<file path="src/rtl/mem_arbiter_if.sv">
// Bus bundle between the data-memory arbiter, its two requesters (CPU load/store
// unit and the key/ciphertext loader) and the synchronous data RAM.
// The slave view is the arbiter; the master view is the surrounding environment.
interface mem_arbiter_if #(
    parameter int AW = 10,
    parameter int DW = 32
);
    // CPU load/store port
    logic          cpu_req;
    logic          cpu_we;
    logic [AW-1:0] cpu_addr;
    logic [DW-1:0] cpu_wdata;
    logic          cpu_gnt;
    logic          cpu_rvalid;
    logic [DW-1:0] cpu_rdata;
    logic          cpu_stall;

    // External loader port
    logic          ext_req;
    logic          ext_we;
    logic [AW-1:0] ext_addr;
    logic [DW-1:0] ext_wdata;
    logic          ext_gnt;
    logic          ext_rvalid;
    logic [DW-1:0] ext_rdata;

    // Synchronous RAM port (one-cycle read latency)
    logic          mem_en;
    logic          mem_we;
    logic [AW-1:0] mem_addr;
    logic [DW-1:0] mem_wdata;
    logic [DW-1:0] mem_rdata;

    modport slave (
        input  cpu_req, cpu_we, cpu_addr, cpu_wdata,
        output cpu_gnt, cpu_rvalid, cpu_rdata, cpu_stall,
        input  ext_req, ext_we, ext_addr, ext_wdata,
        output ext_gnt, ext_rvalid, ext_rdata,
        output mem_en, mem_we, mem_addr, mem_wdata,
        input  mem_rdata
    );

    modport master (
        output cpu_req, cpu_we, cpu_addr, cpu_wdata,
        input  cpu_gnt, cpu_rvalid, cpu_rdata, cpu_stall,
        output ext_req, ext_we, ext_addr, ext_wdata,
        input  ext_gnt, ext_rvalid, ext_rdata,
        input  mem_en, mem_we, mem_addr, mem_wdata,
        output mem_rdata
    );
endinterface

</file>
<file path="src/rtl/mem_arbiter.sv">
// Two-port arbiter in front of a single-ported synchronous data RAM.
// The FSM state names the bus owner for the current cycle. A requester granted
// this cycle is not eligible at the coming edge, so back-to-back requests from
// both sides alternate with no idle cycle. The CPU wins ties unless the loader
// has been kept waiting for STARVE cycles. Reads return one cycle after the
// grant on the port that owned the bus.
module mem_arbiter #(
    parameter int AW     = 10,
    parameter int DW     = 32,
    parameter int STARVE = 4
) (
    input  logic           clk,
    input  logic           rst,
    mem_arbiter_if.slave   bus
);

    // Wide enough to hold 0..STARVE, and never zero-width.
    localparam int            CW         = $clog2(STARVE + 2);
    localparam logic [CW-1:0] STARVE_MAX = CW'(STARVE);

    typedef enum logic [1:0] {
        IDLE = 2'd0,
        CPU  = 2'd1,
        EXT  = 2'd2
    } state_t;

    state_t        state;
    state_t        state_next;

    // Arbitration is held off for the first edge after reset release so the
    // earliest grant decision happens at the second rising edge.
    logic          ready;

    logic          cpu_elig;
    logic          ext_elig;
    logic [CW-1:0] starve_cnt;

    // Registered RAM command (issued in the cycle named by state)
    logic          en_p0;
    logic          we_p0;
    logic [AW-1:0] addr_p0;
    logic [DW-1:0] wdata_p0;

    // Read-return valid, one cycle behind the issuing grant
    logic          vld_cpu_p1;
    logic          vld_ext_p1;

    // Saturating increment of the loader wait counter.
    function automatic logic [CW-1:0] sat_inc(input logic [CW-1:0] v);
        if (v == STARVE_MAX) begin
            return v;
        end
        return v + CW'(1);
    endfunction

    // Pick the next bus owner from the eligible requests.
    always_comb begin
        state_next = IDLE;
        cpu_elig   = ready && bus.cpu_req && (state != CPU);
        ext_elig   = ready && bus.ext_req && (state != EXT);
        if (cpu_elig && ext_elig) begin
            state_next = (starve_cnt == STARVE_MAX) ? EXT : CPU;
        end else if (cpu_elig) begin
            state_next = CPU;
        end else if (ext_elig) begin
            state_next = EXT;
        end
    end

    // Owner register and post-reset arbitration enable.
    always_ff @(posedge clk or negedge rst) begin
        if (!rst) begin
            state <= IDLE;
            ready <= 1'b0;
        end else begin
            state <= state_next;
            ready <= 1'b1;
        end
    end

    // ---- stage p0: latch the winner's command toward the RAM ----
    // Capture the winning requester's command at the deciding edge.
    always_ff @(posedge clk or negedge rst) begin
        if (!rst) begin
            en_p0    <= 1'b0;
            we_p0    <= 1'b0;
            addr_p0  <= '0;
            wdata_p0 <= '0;
        end else begin
            unique case (state_next)
                CPU: begin
                    en_p0    <= 1'b1;
                    we_p0    <= bus.cpu_we;
                    addr_p0  <= bus.cpu_addr;
                    wdata_p0 <= bus.cpu_wdata;
                end
                EXT: begin
                    en_p0    <= 1'b1;
                    we_p0    <= bus.ext_we;
                    addr_p0  <= bus.ext_addr;
                    wdata_p0 <= bus.ext_wdata;
                end
                default: begin
                    en_p0    <= 1'b0;
                    we_p0    <= 1'b0;
                    addr_p0  <= '0;
                    wdata_p0 <= '0;
                end
            endcase
        end
    end

    // ---- stage p1: RAM read data returns to the previous owner ----
    // Remember which port issued a read so its data can be steered back.
    always_ff @(posedge clk or negedge rst) begin
        if (!rst) begin
            vld_cpu_p1 <= 1'b0;
            vld_ext_p1 <= 1'b0;
        end else begin
            vld_cpu_p1 <= (state == CPU) && !we_p0;
            vld_ext_p1 <= (state == EXT) && !we_p0;
        end
    end

    // Count how long the loader has been waiting; any grant or drop clears it.
    always_ff @(posedge clk or negedge rst) begin
        if (!rst) begin
            starve_cnt <= '0;
        end else if (bus.ext_req && (state != EXT)) begin
            starve_cnt <= sat_inc(starve_cnt);
        end else begin
            starve_cnt <= '0;
        end
    end

    assign bus.cpu_gnt    = (state == CPU);
    assign bus.ext_gnt    = (state == EXT);
    assign bus.cpu_stall  = bus.cpu_req && (state != CPU);

    assign bus.mem_en     = en_p0;
    assign bus.mem_we     = we_p0;
    assign bus.mem_addr   = addr_p0;
    assign bus.mem_wdata  = wdata_p0;

    assign bus.cpu_rvalid = vld_cpu_p1;
    assign bus.ext_rvalid = vld_ext_p1;
    assign bus.cpu_rdata  = vld_cpu_p1 ? bus.mem_rdata : '0;
    assign bus.ext_rdata  = vld_ext_p1 ? bus.mem_rdata : '0;

endmodule

</file>
<file path="src/flat_wrapper.sv">
// flat-port wrapper written by rule: the top's interface ports become plain ports
module mem_arbiter_flat 
#(
    parameter int AW     = 10,
    parameter int DW     = 32,
    parameter int STARVE = 4
)
  (clk, rst, bus_cpu_req, bus_cpu_we, bus_cpu_addr, bus_cpu_wdata, bus_cpu_gnt, bus_cpu_rvalid, bus_cpu_rdata, bus_cpu_stall, bus_ext_req, bus_ext_we, bus_ext_addr, bus_ext_wdata, bus_ext_gnt, bus_ext_rvalid, bus_ext_rdata, bus_mem_en, bus_mem_we, bus_mem_addr, bus_mem_wdata, bus_mem_rdata);
  mem_arbiter_if #(.AW(AW), .DW(DW)) bus_i ();
  input  logic clk;
  input  logic rst;
  input wire logic [$bits(bus_i.cpu_req)-1:0] bus_cpu_req;
  input wire logic [$bits(bus_i.cpu_we)-1:0] bus_cpu_we;
  input wire logic [$bits(bus_i.cpu_addr)-1:0] bus_cpu_addr;
  input wire logic [$bits(bus_i.cpu_wdata)-1:0] bus_cpu_wdata;
  output wire logic [$bits(bus_i.cpu_gnt)-1:0] bus_cpu_gnt;
  output wire logic [$bits(bus_i.cpu_rvalid)-1:0] bus_cpu_rvalid;
  output wire logic [$bits(bus_i.cpu_rdata)-1:0] bus_cpu_rdata;
  output wire logic [$bits(bus_i.cpu_stall)-1:0] bus_cpu_stall;
  input wire logic [$bits(bus_i.ext_req)-1:0] bus_ext_req;
  input wire logic [$bits(bus_i.ext_we)-1:0] bus_ext_we;
  input wire logic [$bits(bus_i.ext_addr)-1:0] bus_ext_addr;
  input wire logic [$bits(bus_i.ext_wdata)-1:0] bus_ext_wdata;
  output wire logic [$bits(bus_i.ext_gnt)-1:0] bus_ext_gnt;
  output wire logic [$bits(bus_i.ext_rvalid)-1:0] bus_ext_rvalid;
  output wire logic [$bits(bus_i.ext_rdata)-1:0] bus_ext_rdata;
  output wire logic [$bits(bus_i.mem_en)-1:0] bus_mem_en;
  output wire logic [$bits(bus_i.mem_we)-1:0] bus_mem_we;
  output wire logic [$bits(bus_i.mem_addr)-1:0] bus_mem_addr;
  output wire logic [$bits(bus_i.mem_wdata)-1:0] bus_mem_wdata;
  input wire logic [$bits(bus_i.mem_rdata)-1:0] bus_mem_rdata;
  assign bus_i.cpu_req = bus_cpu_req;
  assign bus_i.cpu_we = bus_cpu_we;
  assign bus_i.cpu_addr = bus_cpu_addr;
  assign bus_i.cpu_wdata = bus_cpu_wdata;
  assign bus_cpu_gnt = bus_i.cpu_gnt;
  assign bus_cpu_rvalid = bus_i.cpu_rvalid;
  assign bus_cpu_rdata = bus_i.cpu_rdata;
  assign bus_cpu_stall = bus_i.cpu_stall;
  assign bus_i.ext_req = bus_ext_req;
  assign bus_i.ext_we = bus_ext_we;
  assign bus_i.ext_addr = bus_ext_addr;
  assign bus_i.ext_wdata = bus_ext_wdata;
  assign bus_ext_gnt = bus_i.ext_gnt;
  assign bus_ext_rvalid = bus_i.ext_rvalid;
  assign bus_ext_rdata = bus_i.ext_rdata;
  assign bus_mem_en = bus_i.mem_en;
  assign bus_mem_we = bus_i.mem_we;
  assign bus_mem_addr = bus_i.mem_addr;
  assign bus_mem_wdata = bus_i.mem_wdata;
  assign bus_i.mem_rdata = bus_mem_rdata;
  mem_arbiter #(.AW(AW), .DW(DW), .STARVE(STARVE)) u_core (.clk(clk), .rst(rst), .bus(bus_i));
endmodule
</file>
<file path="config.mk">
export PLATFORM = ihp-sg13g2
export DESIGN_NAME = mem_arbiter_flat
export DESIGN_NICKNAME = d
export VERILOG_FILES = /design/src/rtl/mem_arbiter_if.sv /design/src/rtl/mem_arbiter.sv /design/src/flat_wrapper.sv
export SDC_FILE = /design/constraint.sdc
export NUM_CORES = 1
export LEC_CHECK = 0
export ABC_CLOCK_PERIOD_IN_PS = 2090
export BUFFER_PORTS_ARGS = -buffer_cell sg13g2_buf_2
export CAP_MARGIN = 0
export CORE_MARGIN = 17
export CORE_UTILIZATION = 46
export CTS_CLUSTER_SIZE = 4
export DETAILED_ROUTE_END_ITERATION = 8
export GPL_TIMING_DRIVEN = 1
export PLACE_DENSITY = 0.85
export SLEW_MARGIN = 30
export SYNTH_ARGS = -nofsm -noshare
export SYNTH_HDL_FRONTEND = slang
export SYNTH_SLANG_ARGS = --single-unit
</file>
<file path="constraint.sdc">
create_clock -name clk -period 2.09 [get_ports clk]
set_clock_uncertainty 0.1 [all_clocks]
set_input_delay 0.1045 -clock clk [delete_from_list [all_inputs] [get_ports clk]]
set_output_delay 0.1045 -clock clk [all_outputs]
set_load 0.02 [all_outputs]
</file>
Word-level counts from Yosys, hierarchy flattened. Cells that the tools add are included.

Register bits after elaboration: 52. Input port bits: 122. Output and inout bits: 113. Word-level logic and storage cells: 43.

Add/sub/neg operators: 1. Equal/unequal tests: 8. Multiplexer cells: 14. Reduce and logical (&&, ||, !) cells: 11.

Operators by type and width (number): 32-bit two-way mux (2); 32-bit one-hot mux with 2 select lines (1); 10-bit one-hot mux with 2 select lines (1); 1-bit logical AND (9); 2-bit two-way mux (4); 3-bit two-way mux (2); 2-bit by 1-bit == test with 1-bit output (second input constant) (2); 2-bit == test (second input constant) (2); 3-bit by 1-bit adder with 3-bit output (second input constant) (1); 3-bit == test (second input constant) (1); 1-bit two-way mux (3); 3-bit != test (second input constant) (1); 2-bit by 1-bit != test with 1-bit output (second input constant) (1); 2-bit != test (second input constant) (1); 1-bit one-hot mux with 2 select lines (1); 2-bit OR reduction (1); 1-bit logical NOT (1).

Longest topological paths before layout. Gate-level depths: netlist of run 1.

Depth after elaboration: 8. Mapped depth: 6. Mapped depth without buffers: 5.

Worst setup path before layout of run 1. OpenSTA, ideal clock, no wires.

Path kind: reg2reg. Start point: register u_core.starve_cnt[2]. End point: register u_core.addr_p0[6] (netlist: u_core.bus.mem_addr[6]). Library setup time: 0.127 ns. Data arrival time: 0.722 ns. Required time: 1.863 ns. Path slack: 1.141 ns. Cell stages (with the launch flop): 7. Buffers on the path: 2. Clock period less this slack: 0.949 ns. Path through: dfrbpq_1 > nor2b_2 > and2_1 > o21ai_1 > buf_8 > buf_16 > o21ai_1.

Word-level cells in the longest chain between the ends: 5. Elaborated cells on any way between the ends: 6. Those cells by class: eq/ne (3); mux (3).

RTL lines: start: declaration (RTL line mem_arbiter.sv:36) `logic [CW-1:0] starve_cnt;`; start signal: assignment (RTL line mem_arbiter.sv:130) `starve_cnt <= sat_inc(starve_cnt);`; 3-bit == test (*) (RTL line mem_arbiter.sv:62) `state_next = (starve_cnt == STARVE_MAX) ? EXT : CPU;`; 2-bit two-way mux (*) (RTL line mem_arbiter.sv:62); 2-bit two-way mux (*) (RTL line mem_arbiter.sv:61) `if (cpu_elig && ext_elig) begin`; 2-bit == test or 2-bit by 1-bit == test with 1-bit output (tied branches) (RTL line mem_arbiter.sv:90) `unique case (state_next)`; 10-bit one-hot mux with 2 select lines (*) (RTL line mem_arbiter.sv:90); end signal: assignment (RTL line mem_arbiter.sv:94) `addr_p0 <= bus.cpu_addr;`; end signal: assignment (RTL line mem_arbiter.sv:100) `addr_p0 <= bus.ext_addr;`; end: declaration (RTL line mem_arbiter.sv:41) `logic [AW-1:0] addr_p0;`.

Every way passes the cells marked *; elsewhere a longest branch is shown, timed or not. A chain may end at the register's enable or synchronous reset.

Worst setup path in the final report of run 1.
Start point: register u_core.state[0]. End point: register u_core.wdata_p0[19] (netlist: u_core.bus.mem_wdata[19]).

Word-level cells in the longest chain between the ends: 7. Elaborated cells on any way between the ends: 11. Those cells by class: eq/ne (4); mux (4); reduce/logical (3).

RTL lines: start: declaration (RTL line mem_arbiter.sv:27) `state_t state;`; start signal: assignment (RTL line mem_arbiter.sv:76) `state <= state_next;`; 2-bit != test (RTL line mem_arbiter.sv:60) `ext_elig = ready && bus.ext_req && (state != EXT);`; 1-bit logical AND (RTL line mem_arbiter.sv:60); 2-bit two-way mux (RTL line mem_arbiter.sv:65) `end else if (ext_elig) begin`; 2-bit two-way mux (RTL line mem_arbiter.sv:63) `end else if (cpu_elig) begin`; 2-bit two-way mux (*) (RTL line mem_arbiter.sv:61); 2-bit == test or 2-bit by 1-bit == test with 1-bit output (tied branches) (RTL line mem_arbiter.sv:90); 32-bit one-hot mux with 2 select lines (*) (RTL line mem_arbiter.sv:90); end signal: assignment (RTL line mem_arbiter.sv:95) `wdata_p0 <= bus.cpu_wdata;`; end signal: assignment (RTL line mem_arbiter.sv:101) `wdata_p0 <= bus.ext_wdata;`; end: declaration (RTL line mem_arbiter.sv:42) `logic [DW-1:0] wdata_p0;`.

Marks and branches as above.

==> impl_metrics.env, run 1 <==
export IMPL_outcome="finished clean"
export IMPL_slew_viol_final=0
export IMPL_crit_fanout=8
export IMPL_grt_pass1_vias=3803
export IMPL_grt_overflow_total=0
export IMPL_crit_arrival_ps=1950
export IMPL_syn_nets=426
export IMPL_cp_end_kind="register"
export IMPL_ys_seq_area_frac=0.506
export IMPL_syn_inst=304
export IMPL_die_h_um=139
export IMPL_clockBufferDepth=2
export IMPL_yosysMostFrequentCell="and2_1"
export IMPL_pin_count=235
export IMPL_rsz0062_at_grt="no"
export IMPL_syn2layout_area_growth_pct=71.3
export IMPL_drv_fanout=0
export IMPL_placed_cells=557
export IMPL_grt_pass1_wl_mm=30.2
export IMPL_yosys_area_top_type_share=0.506
export IMPL_start_kind="register"
export IMPL_crit_required_ps=2110
export IMPL_fp_coreArea_um2=10600
export IMPL_cts_buffers=9
export IMPL_setup_violations=0
export IMPL_taps=0
export IMPL_drive_above_1_share=0.385
export IMPL_post_place_ws_ps=750
export IMPL_hpwl_mm=13.4
export IMPL_peakVddDrop_mv=3.77
export IMPL_dr_wl_metal3_mm=8.93
export IMPL_cts_tree="built"
export IMPL_setup_slack_ps=156
export IMPL_max_slew_margin=0.888
export IMPL_holdCritPathClass="in2async"
export IMPL_ys_warn_count=1
export IMPL_fin_crit_sh=0.925
export IMPL_place_gp_congestion=0.587
export IMPL_post_synth_top_area_cell="dfrbpq_1"
export IMPL_r2r_slack_ps=160
export IMPL_wl_metal4_mm=1.99
export IMPL_r2r_start="u_core.state[0]$_DFF_PN0_"
export IMPL_netlist_top_cells_count="and2_1, dfrbpq_1, nand2_1, o21ai_1, nand4_1"
export IMPL_antenna_found_initial=0
export IMPL_hold_viol_final=0
export IMPL_clock_sinks=52
export IMPL_synthTopCellsByArea="dfrbpq_1, and2_1, nand4_1"
export IMPL_max_freq_mhz=517
export IMPL_netlist_area_um2=5030
export IMPL_postPlaceCellArea_um2=7040
export IMPL_ant_nets=0
export IMPL_cts_htree_levels=3
export IMPL_ys_seq_elements=52
export IMPL_fin_nets=777
export IMPL_critPathLaunch="u_core.state[0]$_DFF_PN0_"
export IMPL_route_vias_total=3960
export IMPL_synth_ff_type="dfrbpq_1"
export IMPL_drtIter0Drc=432
export IMPL_worst_setup_path_type="reg2reg"
export IMPL_tns_ps=0
export IMPL_drc=0
export IMPL_start_util=0.473
export IMPL_max_slew_worst_pin_slew_ps=281
export IMPL_p_per_area_nw_per_um2=272
export IMPL_grt_start_max_net_pins=9
export IMPL_clk_latency_ps=230
export IMPL_wl_mm=20.7
export IMPL_post_cts_setup_buffer_count=0
export IMPL_avgSynthCellArea_um2=16.6
export IMPL_port_buffers=234
export IMPL_die_w_um=139
export IMPL_grt_util_all_layers=0.143
export IMPL_stdcell_area_um2=8620
export IMPL_cap_violations=0
export IMPL_fin_cells=657
export IMPL_min_period_ps=1930
export IMPL_synth_cell_types=21
export IMPL_routedWlPerCell_um=31.5
export IMPL_design_die_area_um2=19200
export IMPL_diodes=0
export IMPL_wl_metal2_mm=9.74
export IMPL_vias_per_cell=6.03
export IMPL_row_count=27
export IMPL_clk_pin_slew_worst_paths_ps=60
export IMPL_power_leakage_nw=224
export IMPL_fin_util=0.811
export IMPL_drt_pass1_iterations=5
export IMPL_root_buffer="buf_4"
[state kept, by name, summed over array words and instances, names as in the netlist]
register               cells
u_core.starve_cnt          3
u_core.bus.mem_en          1
u_core.bus.mem_wdata      32
u_core.bus.mem_we          1
u_core.bus.mem_addr       10
u_core.state               2
u_core.ready               1
u_core.bus.ext_rvalid      1
u_core.bus.cpu_rvalid      1
[logic make-up after synthesis]
group | synth area share
other | 0.00144
AOI/OAI and AO/OA | 0.0811
xor gates and xnor gates | 0.00577
and+or+nand+nor | 0.301
buffers and inverters | 0.104
DFF | 0.506
[layout make-up]
type / instances / area [um^2]
Timing Repair Buffer: 372 / 3920
Multi-Input combinational cell: 213 / 1950
Inverter: 6 / 34.5
Clock inverter: 4 / 21.8
Tie cell: 1 / 7.26
Fill cell: 359 / 2010
Clock buffer: 9 / 131
Sequential cell: 52 / 2550
[critical path: stages, from the launching register on]
cell and delay, ps:
dfrbpq_1 220, nand2b_2 140, nand4_1 280, buf_1 260, buf_1 130, buf_1 130, nand4_1 90, o21ai_1 80
dlygate4sd3_1 400
[placed cells by master (no fill, tap or decap)]
cell type | synthesis | layout
nor3_1 | 1 | 1
dfrbpq_1 | 52 | 52
o21ai_1 | 45 | 45
nand2_1 | 45 | 45
inv_1 | 5 | 9
nor2_1 | 5 | 5
xnor2_1 | 1 | 1
and2_1 | 66 | 66
buf_2 | 5 | 239
nand2b_2 | 2 | 2
nor2b_2 | 1 | 1
and3_1 | 1 | 1
inv_2 | 1 | 1
buf_4 | 2 | 9
tiehi | 1 | 1
buf_1 | 16 | 46
xor2_1 | 1 | 1
nand2_2 | 1 | 1
dlygate4sd3_1 | 0 | 87
nand4_1 | 44 | 44
[timing repair]
action,CTS,global route
hold endpoints to repair,46,0
gates resized for setup,0,0
hold buffers,87,0
[layer usage]
| layer | vias up | track usage | share of wire |
|---|---|---|---|
| Metal1 | 1774 | - | - |
| Metal2 | 1865 | 0.376 | 0.47 |
| Metal3 | 311 | 0.202 | 0.43 |
| Metal4 | 10 | 0.0182 | 0.096 |
| Metal5 | - | 0 | 0.00087 |
[where the power goes]
part           switching [mW]  total [mW]  internal (mW)
Clock                   0.224       0.389          0.165
Combinational           0.251       0.515          0.263
Sequential             0.0216        1.44           1.42
[worst paths after layout]
check / endpoint / cells past startpoint
max in group asynchronous: u_core.bus.mem_wdata[17]$_DFF_PN0_ / 4
max reg2reg: u_core.bus.mem_wdata[19]$_DFF_PN0_ / 8
min in group clk: u_core.bus.cpu_rvalid$_DFF_PN0_ / 1
max: u_core.bus.mem_wdata[19]$_DFF_PN0_ / 8
min: u_core.bus.mem_wdata[8]$_DFF_PN0_ / 1
min reg2reg: u_core.bus.cpu_rvalid$_DFF_PN0_ / 1
[metrics by stage]
step	power [mW]	hold WS (ps)
2_1_floorplan	1.65	102
3_3_place_gp	1.82	165
3_5_place_dp	1.83	166
4_1_cts	2.30	12.8
5_1_grt	2.41	11.5
6_report	2.34	21.9
Power figures use the tool's default switching activity.
==> inputs of run 2 (changes only) <==
==> constraint.sdc (replaced) <==
create_clock -name clk -period 2.09 [get_ports clk]
set_clock_uncertainty 0.1 [all_clocks]
set_input_delay 0.1045 -clock clk [delete_from_list [all_inputs] [get_ports clk]]
set_output_delay 0.1045 -clock clk [all_outputs]
set_load 0.005 [all_outputs]
==> impl_metrics.env, run 2 (synthesis gave the netlist of run 1 again) <==
export IMPL_fin_nets=777
export IMPL_syn2layout_area_growth_pct=71.3
export IMPL_root_buffer="buf_4"
export IMPL_die_w_um=139
export IMPL_start_kind="register"
export IMPL_nFillCells=373
export IMPL_grt_util_all_layers=0.146
export IMPL_grt_start_max_net_pins=9
export IMPL_clk_pin_slew_worst_paths_ps=50
export IMPL_pwr_share_seq=0.629
export IMPL_cts_tree="built"
export IMPL_drtIter0Drc=578
export IMPL_cp_cell_sequence="inv_1, and2_1, o21ai_1, buf_1, buf_1, o21ai_1, dlygate4sd3_1"
export IMPL_cap_violations=0
export IMPL_multiInputGateArea_um2=1950
export IMPL_most_common_layout_cells="buf_2, dlygate4sd3_1, and2_1, dfrbpq_1, buf_1"
export IMPL_p_int_mw=1.84
export IMPL_tns_ps=0
export IMPL_r2r_slack_ps=220
export IMPL_die_h_um=139
export IMPL_fp_coreArea_um2=10600
export IMPL_power_share_combinational=0.200
export IMPL_crit_fanout=8
export IMPL_seq_area_um2=2550
export IMPL_p_per_area_nw_per_um2=266
export IMPL_fin_crit_sh=0.896
export IMPL_grt_pass1_vias=3710
export IMPL_taps=0
export IMPL_crit_arrival_ps=1890
export IMPL_routedWlPerCell_um=31.5
export IMPL_antenna_found_initial=0
export IMPL_fin_total_pwr_mw=2.29
export IMPL_row_count=27
export IMPL_clockBufferDepth=2
export IMPL_drc=0
export IMPL_start_util=0.473
export IMPL_design_die_area_um2=19200
export IMPL_rsz0062_at_grt="no"
export IMPL_max_slew_margin=0.898
export IMPL_max_freq_mhz=534
export IMPL_timing_critical_path_slowest_cell_delay_ps=420
export IMPL_peakVddDrop_mv=2.72
export IMPL_crit_required_ps=2110
export IMPL_vias_per_cell=5.95
export IMPL_r2r_start="u_core.starve_cnt[0]$_DFFE_PN0P_"
export IMPL_clk_latency_ps=240
export IMPL_drt_pass1_iterations=5
export IMPL_cp_end_kind="register"
export IMPL_setup_violations=0
export IMPL_clock_sinks=52
export IMPL_hpwl_mm=13.2
export IMPL_outcome="finished clean"
export IMPL_switching_share=0.195
export IMPL_holdCritPathClass="in2async"
export IMPL_max_slew_worst_pin_slew_ps=256
export IMPL_route_vias_total=3910
export IMPL_min_period_ps=1870
export IMPL_cts_htree_levels=3
export IMPL_worst_setup_path_type="reg2reg"
export IMPL_drv_fanout=0
export IMPL_cts_buffers=9
export IMPL_largest_reg_flops=32
export IMPL_place_gp_congestion=0.587
export IMPL_port_buffers=234
export IMPL_grt_pass1_wl_mm=30.5
export IMPL_p_sw_uw=446
export IMPL_grt_overflow_total=0
export IMPL_slew_viol_final=0
export IMPL_pwr_share_clk=0.171
export IMPL_wl_mm=20.7
export IMPL_power_leakage_nw=221
export IMPL_hold_viol_final=0
export IMPL_final_common_cell="buf_2"
export IMPL_reg2reg_depth=7
export IMPL_drive_above_1_share=0.385
export IMPL_slowest_stage="dlygate4sd3_1"
export IMPL_ant_nets=0
export IMPL_pin_count=235
export IMPL_r2r_end="u_core.bus.mem_wdata[13]$_DFF_PN0_"
export IMPL_post_cts_setup_buffer_count=0
export IMPL_diodes=0
## run 2: cell counts in the layout (fill, tap and decap cells not counted)
No cell type changed its count.
## run 2: how the worst max path moves through the flow
| stage | end | startpoint | slack, ps |
|---|---|---|---|
| 4_1_cts | u_core.bus.mem_we$_DFF_PN0_ | u_core.starve_cnt[2]$_DFFE_PN0P_ | 390 |
| 2_1_floorplan | u_core.bus.mem_addr[6]$_DFF_PN0_ | u_core.starve_cnt[2]$_DFFE_PN0P_ | 1140 |
| 3_3_place_gp | u_core.bus.mem_we$_DFF_PN0_ | u_core.state[0]$_DFF_PN0_ | 840 |
| 5_1_grt | u_core.bus.mem_wdata[24]$_DFF_PN0_ | u_core.starve_cnt[2]$_DFFE_PN0P_ | 150 |
| 6_report | u_core.bus.mem_wdata[13]$_DFF_PN0_ | u_core.starve_cnt[0]$_DFFE_PN0P_ | 220 |
| 3_5_place_dp | u_core.bus.mem_we$_DFF_PN0_ | u_core.starve_cnt[2]$_DFFE_PN0P_ | 780 |
## run 2: area by class of cell
cell class,count,area share
Timing Repair Buffer,372,0.455
Sequential cell,52,0.296
Multi-Input combinational cell,213,0.227
Clock buffer,9,0.0152
Inverter,6,0.00400
Clock inverter,4,0.00253
Tie cell,1,0.000842
## run 2: worst max-delay path: cells and delay by family, from the launching register on
kind                   cells  cell delay (ps)
buffers and inverters      4              950
AOI/OAI and AO/OA          2              340
DFF                        1              250
and+or+nand+nor            1              110
## run 2: layer usage
metal | global-route usage | part of all wire | vias to the layer above | wire length [um]
Metal3 | 0.200 | 0.42 | 308 | 8710
Metal1 | - | - | 1771 | -
Metal5 | 0 | 0.00077 | - | 16
Metal4 | 0.0167 | 0.10 | 3 | 2100
Metal2 | 0.394 | 0.48 | 1828 | 9900
## run 2: per-stage QoR
step           hold slack, ps   util  setup slack, ps  instances  cell area, um^2
6_report                 29.3  0.811              218        657             8620
5_1_grt                 0.821  0.811              153        657             8620
4_1_cts                  6.97  0.811              393        657             8620
3_5_place_dp              168  0.663              776        557             7040
3_3_place_gp              165  0.663              841        557             7040
2_1_floorplan             102      -             1140        304             5030
## run 2: what timing repair did
action | CTS | global route
endpoints found under the hold margin | 46 | 0
hold buffers | 87 | 0
resized for setup | 0 | 0
## run 2: power groups by stage
stage	clock network, mW	logic, mW	registers [mW]
2_1_floorplan	0	0.139	1.45
3_3_place_gp	0	0.308	1.45
3_5_place_dp	0	0.316	1.45
4_1_cts	0.376	0.427	1.44
5_1_grt	0.429	0.489	1.44
6_report	0.392	0.459	1.44
==> inputs of run 3 (changes only) <==
--- a/config.mk
+++ b/config.mk
@@ -14,6 +14,7 @@
 export DETAILED_ROUTE_END_ITERATION = 8
 export GPL_TIMING_DRIVEN = 1
 export PLACE_DENSITY = 0.85
+export REMOVE_ABC_BUFFERS = 1
 export SLEW_MARGIN = 30
 export SYNTH_ARGS = -nofsm -noshare
 export SYNTH_HDL_FRONTEND = slang
==> impl_metrics.env, run 3 (synthesis gave the netlist of run 1 again) <==
export IMPL_start_util=0.473
export IMPL_peakVddDrop_mv=4.11
export IMPL_post_place_ws_ps=649
export IMPL_outcome="finished clean"
export IMPL_holdCritPathClass="in2reg"
export IMPL_most_common_layout_cells="buf_2, dlygate4sd3_1, and2_1, buf_1, dfrbpq_1"
export IMPL_wl_metal2_mm=9.31
export IMPL_reg2reg_depth=7
export IMPL_fp_coreArea_um2=10600
export IMPL_placed_cells=562
export IMPL_die_w_um=139
export IMPL_stdcell_area_um2=8670
export IMPL_clk_latency_ps=220
export IMPL_clk_pin_slew_worst_paths_ps=50
export IMPL_grt_pass1_vias=3776
export IMPL_rsz0062_at_grt="no"
export IMPL_grt_util_all_layers=0.146
export IMPL_pin_count=235
export IMPL_wl_mm=21.2
export IMPL_clockBufferDepth=2
export IMPL_taps=0
export IMPL_fin_nets=783
export IMPL_crit_fanout=8
export IMPL_fin_crit_sh=0.916
export IMPL_drive_above_1_share=0.380
export IMPL_post_cts_setup_buffer_count=0
export IMPL_port_buffers=234
export IMPL_design_die_area_um2=19200
export IMPL_hold_viol_final=0
export IMPL_fin_cells=663
export IMPL_seq_area_um2=2550
export IMPL_setup_violations=0
export IMPL_postPlaceCellArea_um2=7080
export IMPL_cts_buffers=9
export IMPL_place_gp_congestion=0.621
export IMPL_cts_tree="built"
export IMPL_crit_required_ps=2100
export IMPL_multiInputGateArea_um2=1950
export IMPL_drt_pass1_iterations=4
export IMPL_min_period_ps=1910
export IMPL_nFillCells=373
export IMPL_grt_overflow_total=0
export IMPL_die_h_um=139
export IMPL_largest_reg_flops=32
export IMPL_slew_viol_final=0
export IMPL_max_slew_margin=0.811
export IMPL_clock_sinks=52
export IMPL_dr_wl_metal3_mm=9.75
export IMPL_max_freq_mhz=522
export IMPL_syn2layout_area_growth_pct=72.4
export IMPL_hpwl_mm=13.8
export IMPL_grt_start_max_net_pins=9
export IMPL_antenna_found_initial=0
export IMPL_vias_per_cell=5.90
export IMPL_cp_end_kind="register"
export IMPL_min_path_cells=4
export IMPL_diodes=0
export IMPL_crit_arrival_ps=1930
export IMPL_drc=0
export IMPL_setup_slack_ps=175
export IMPL_wl_metal4_mm=2.10
export IMPL_max_slew_worst_pin_slew_ps=475
export IMPL_p_per_area_nw_per_um2=265
export IMPL_cts_htree_levels=3
export IMPL_tns_ps=0
export IMPL_worst_setup_path_type="reg2reg"
export IMPL_cap_violations=0
export IMPL_drv_fanout=0
export IMPL_ant_nets=0
export IMPL_hold_ws_ps=91.6
export IMPL_route_vias_total=3910
export IMPL_drtIter0Drc=422
export IMPL_fin_util=0.816
export IMPL_power_leakage_nw=218
export IMPL_routedWlPerCell_um=32.0
export IMPL_row_count=27
export IMPL_grt_pass1_wl_mm=30.3
export IMPL_start_kind="register"
export IMPL_root_buffer="buf_4"
export IMPL_fin_total_pwr_mw=2.30
export IMPL_final_common_cell="buf_2"
## run 3: final cells by class
cell class	count	share of cell area
inverters	6	0.00397
clock inverters	4	0.00251
clock buffers	9	0.0151
repair buffers	378	0.459
flip-flops and latches	52	0.294
tie cells	1	0.000837
multi-input cells	213	0.225
## run 3: timing repair
item                      CTS  global route
hold endpoints to repair   47             0
hold buffers               88             0
resized for setup           0             0
## run 3: where the power goes
group / internal [mW] / switching [mW]
Sequential: 1.42 / 0.0222
Clock: 0.165 / 0.226
Combinational: 0.264 / 0.200
Total: 1.85 / 0.449
## run 3: metal layers
metal   GRT usage  up-vias  share of wire
Metal3      0.228      299           0.46
Metal1          -     1777              -
Metal5          0        -         0.0039
Metal4     0.0315       16          0.099
Metal2      0.343     1818           0.44
## run 3: final timing paths
| check | startpoint | end | slack [ps] |
|---|---|---|---|
| max | u_core.starve_cnt[2]$_DFFE_PN0P_ | u_core.bus.mem_addr[7]$_DFF_PN0_ | 180 |
| min | bus_cpu_req | u_core.state[0]$_DFF_PN0_ | 90 |
| max reg2reg | u_core.starve_cnt[2]$_DFFE_PN0P_ | u_core.bus.mem_addr[7]$_DFF_PN0_ | 180 |
| min reg2reg | u_core.bus.mem_we$_DFF_PN0_ | u_core.bus.cpu_rvalid$_DFF_PN0_ | 170 |
| max in group asynchronous | rst | u_core.bus.mem_wdata[16]$_DFF_PN0_ | 930 |
| min in group asynchronous | rst | u_core.bus.mem_addr[9]$_DFF_PN0_ | 400 |
## run 3: worst max-delay path: stages (launching register included)
cell and delay [ps]:
dfrbpq_1 200, nor2b_2 120, nand4_1 420, buf_1 230
buf_1 180, nand4_1 90, o21ai_1 50, dlygate4sd3_1 420
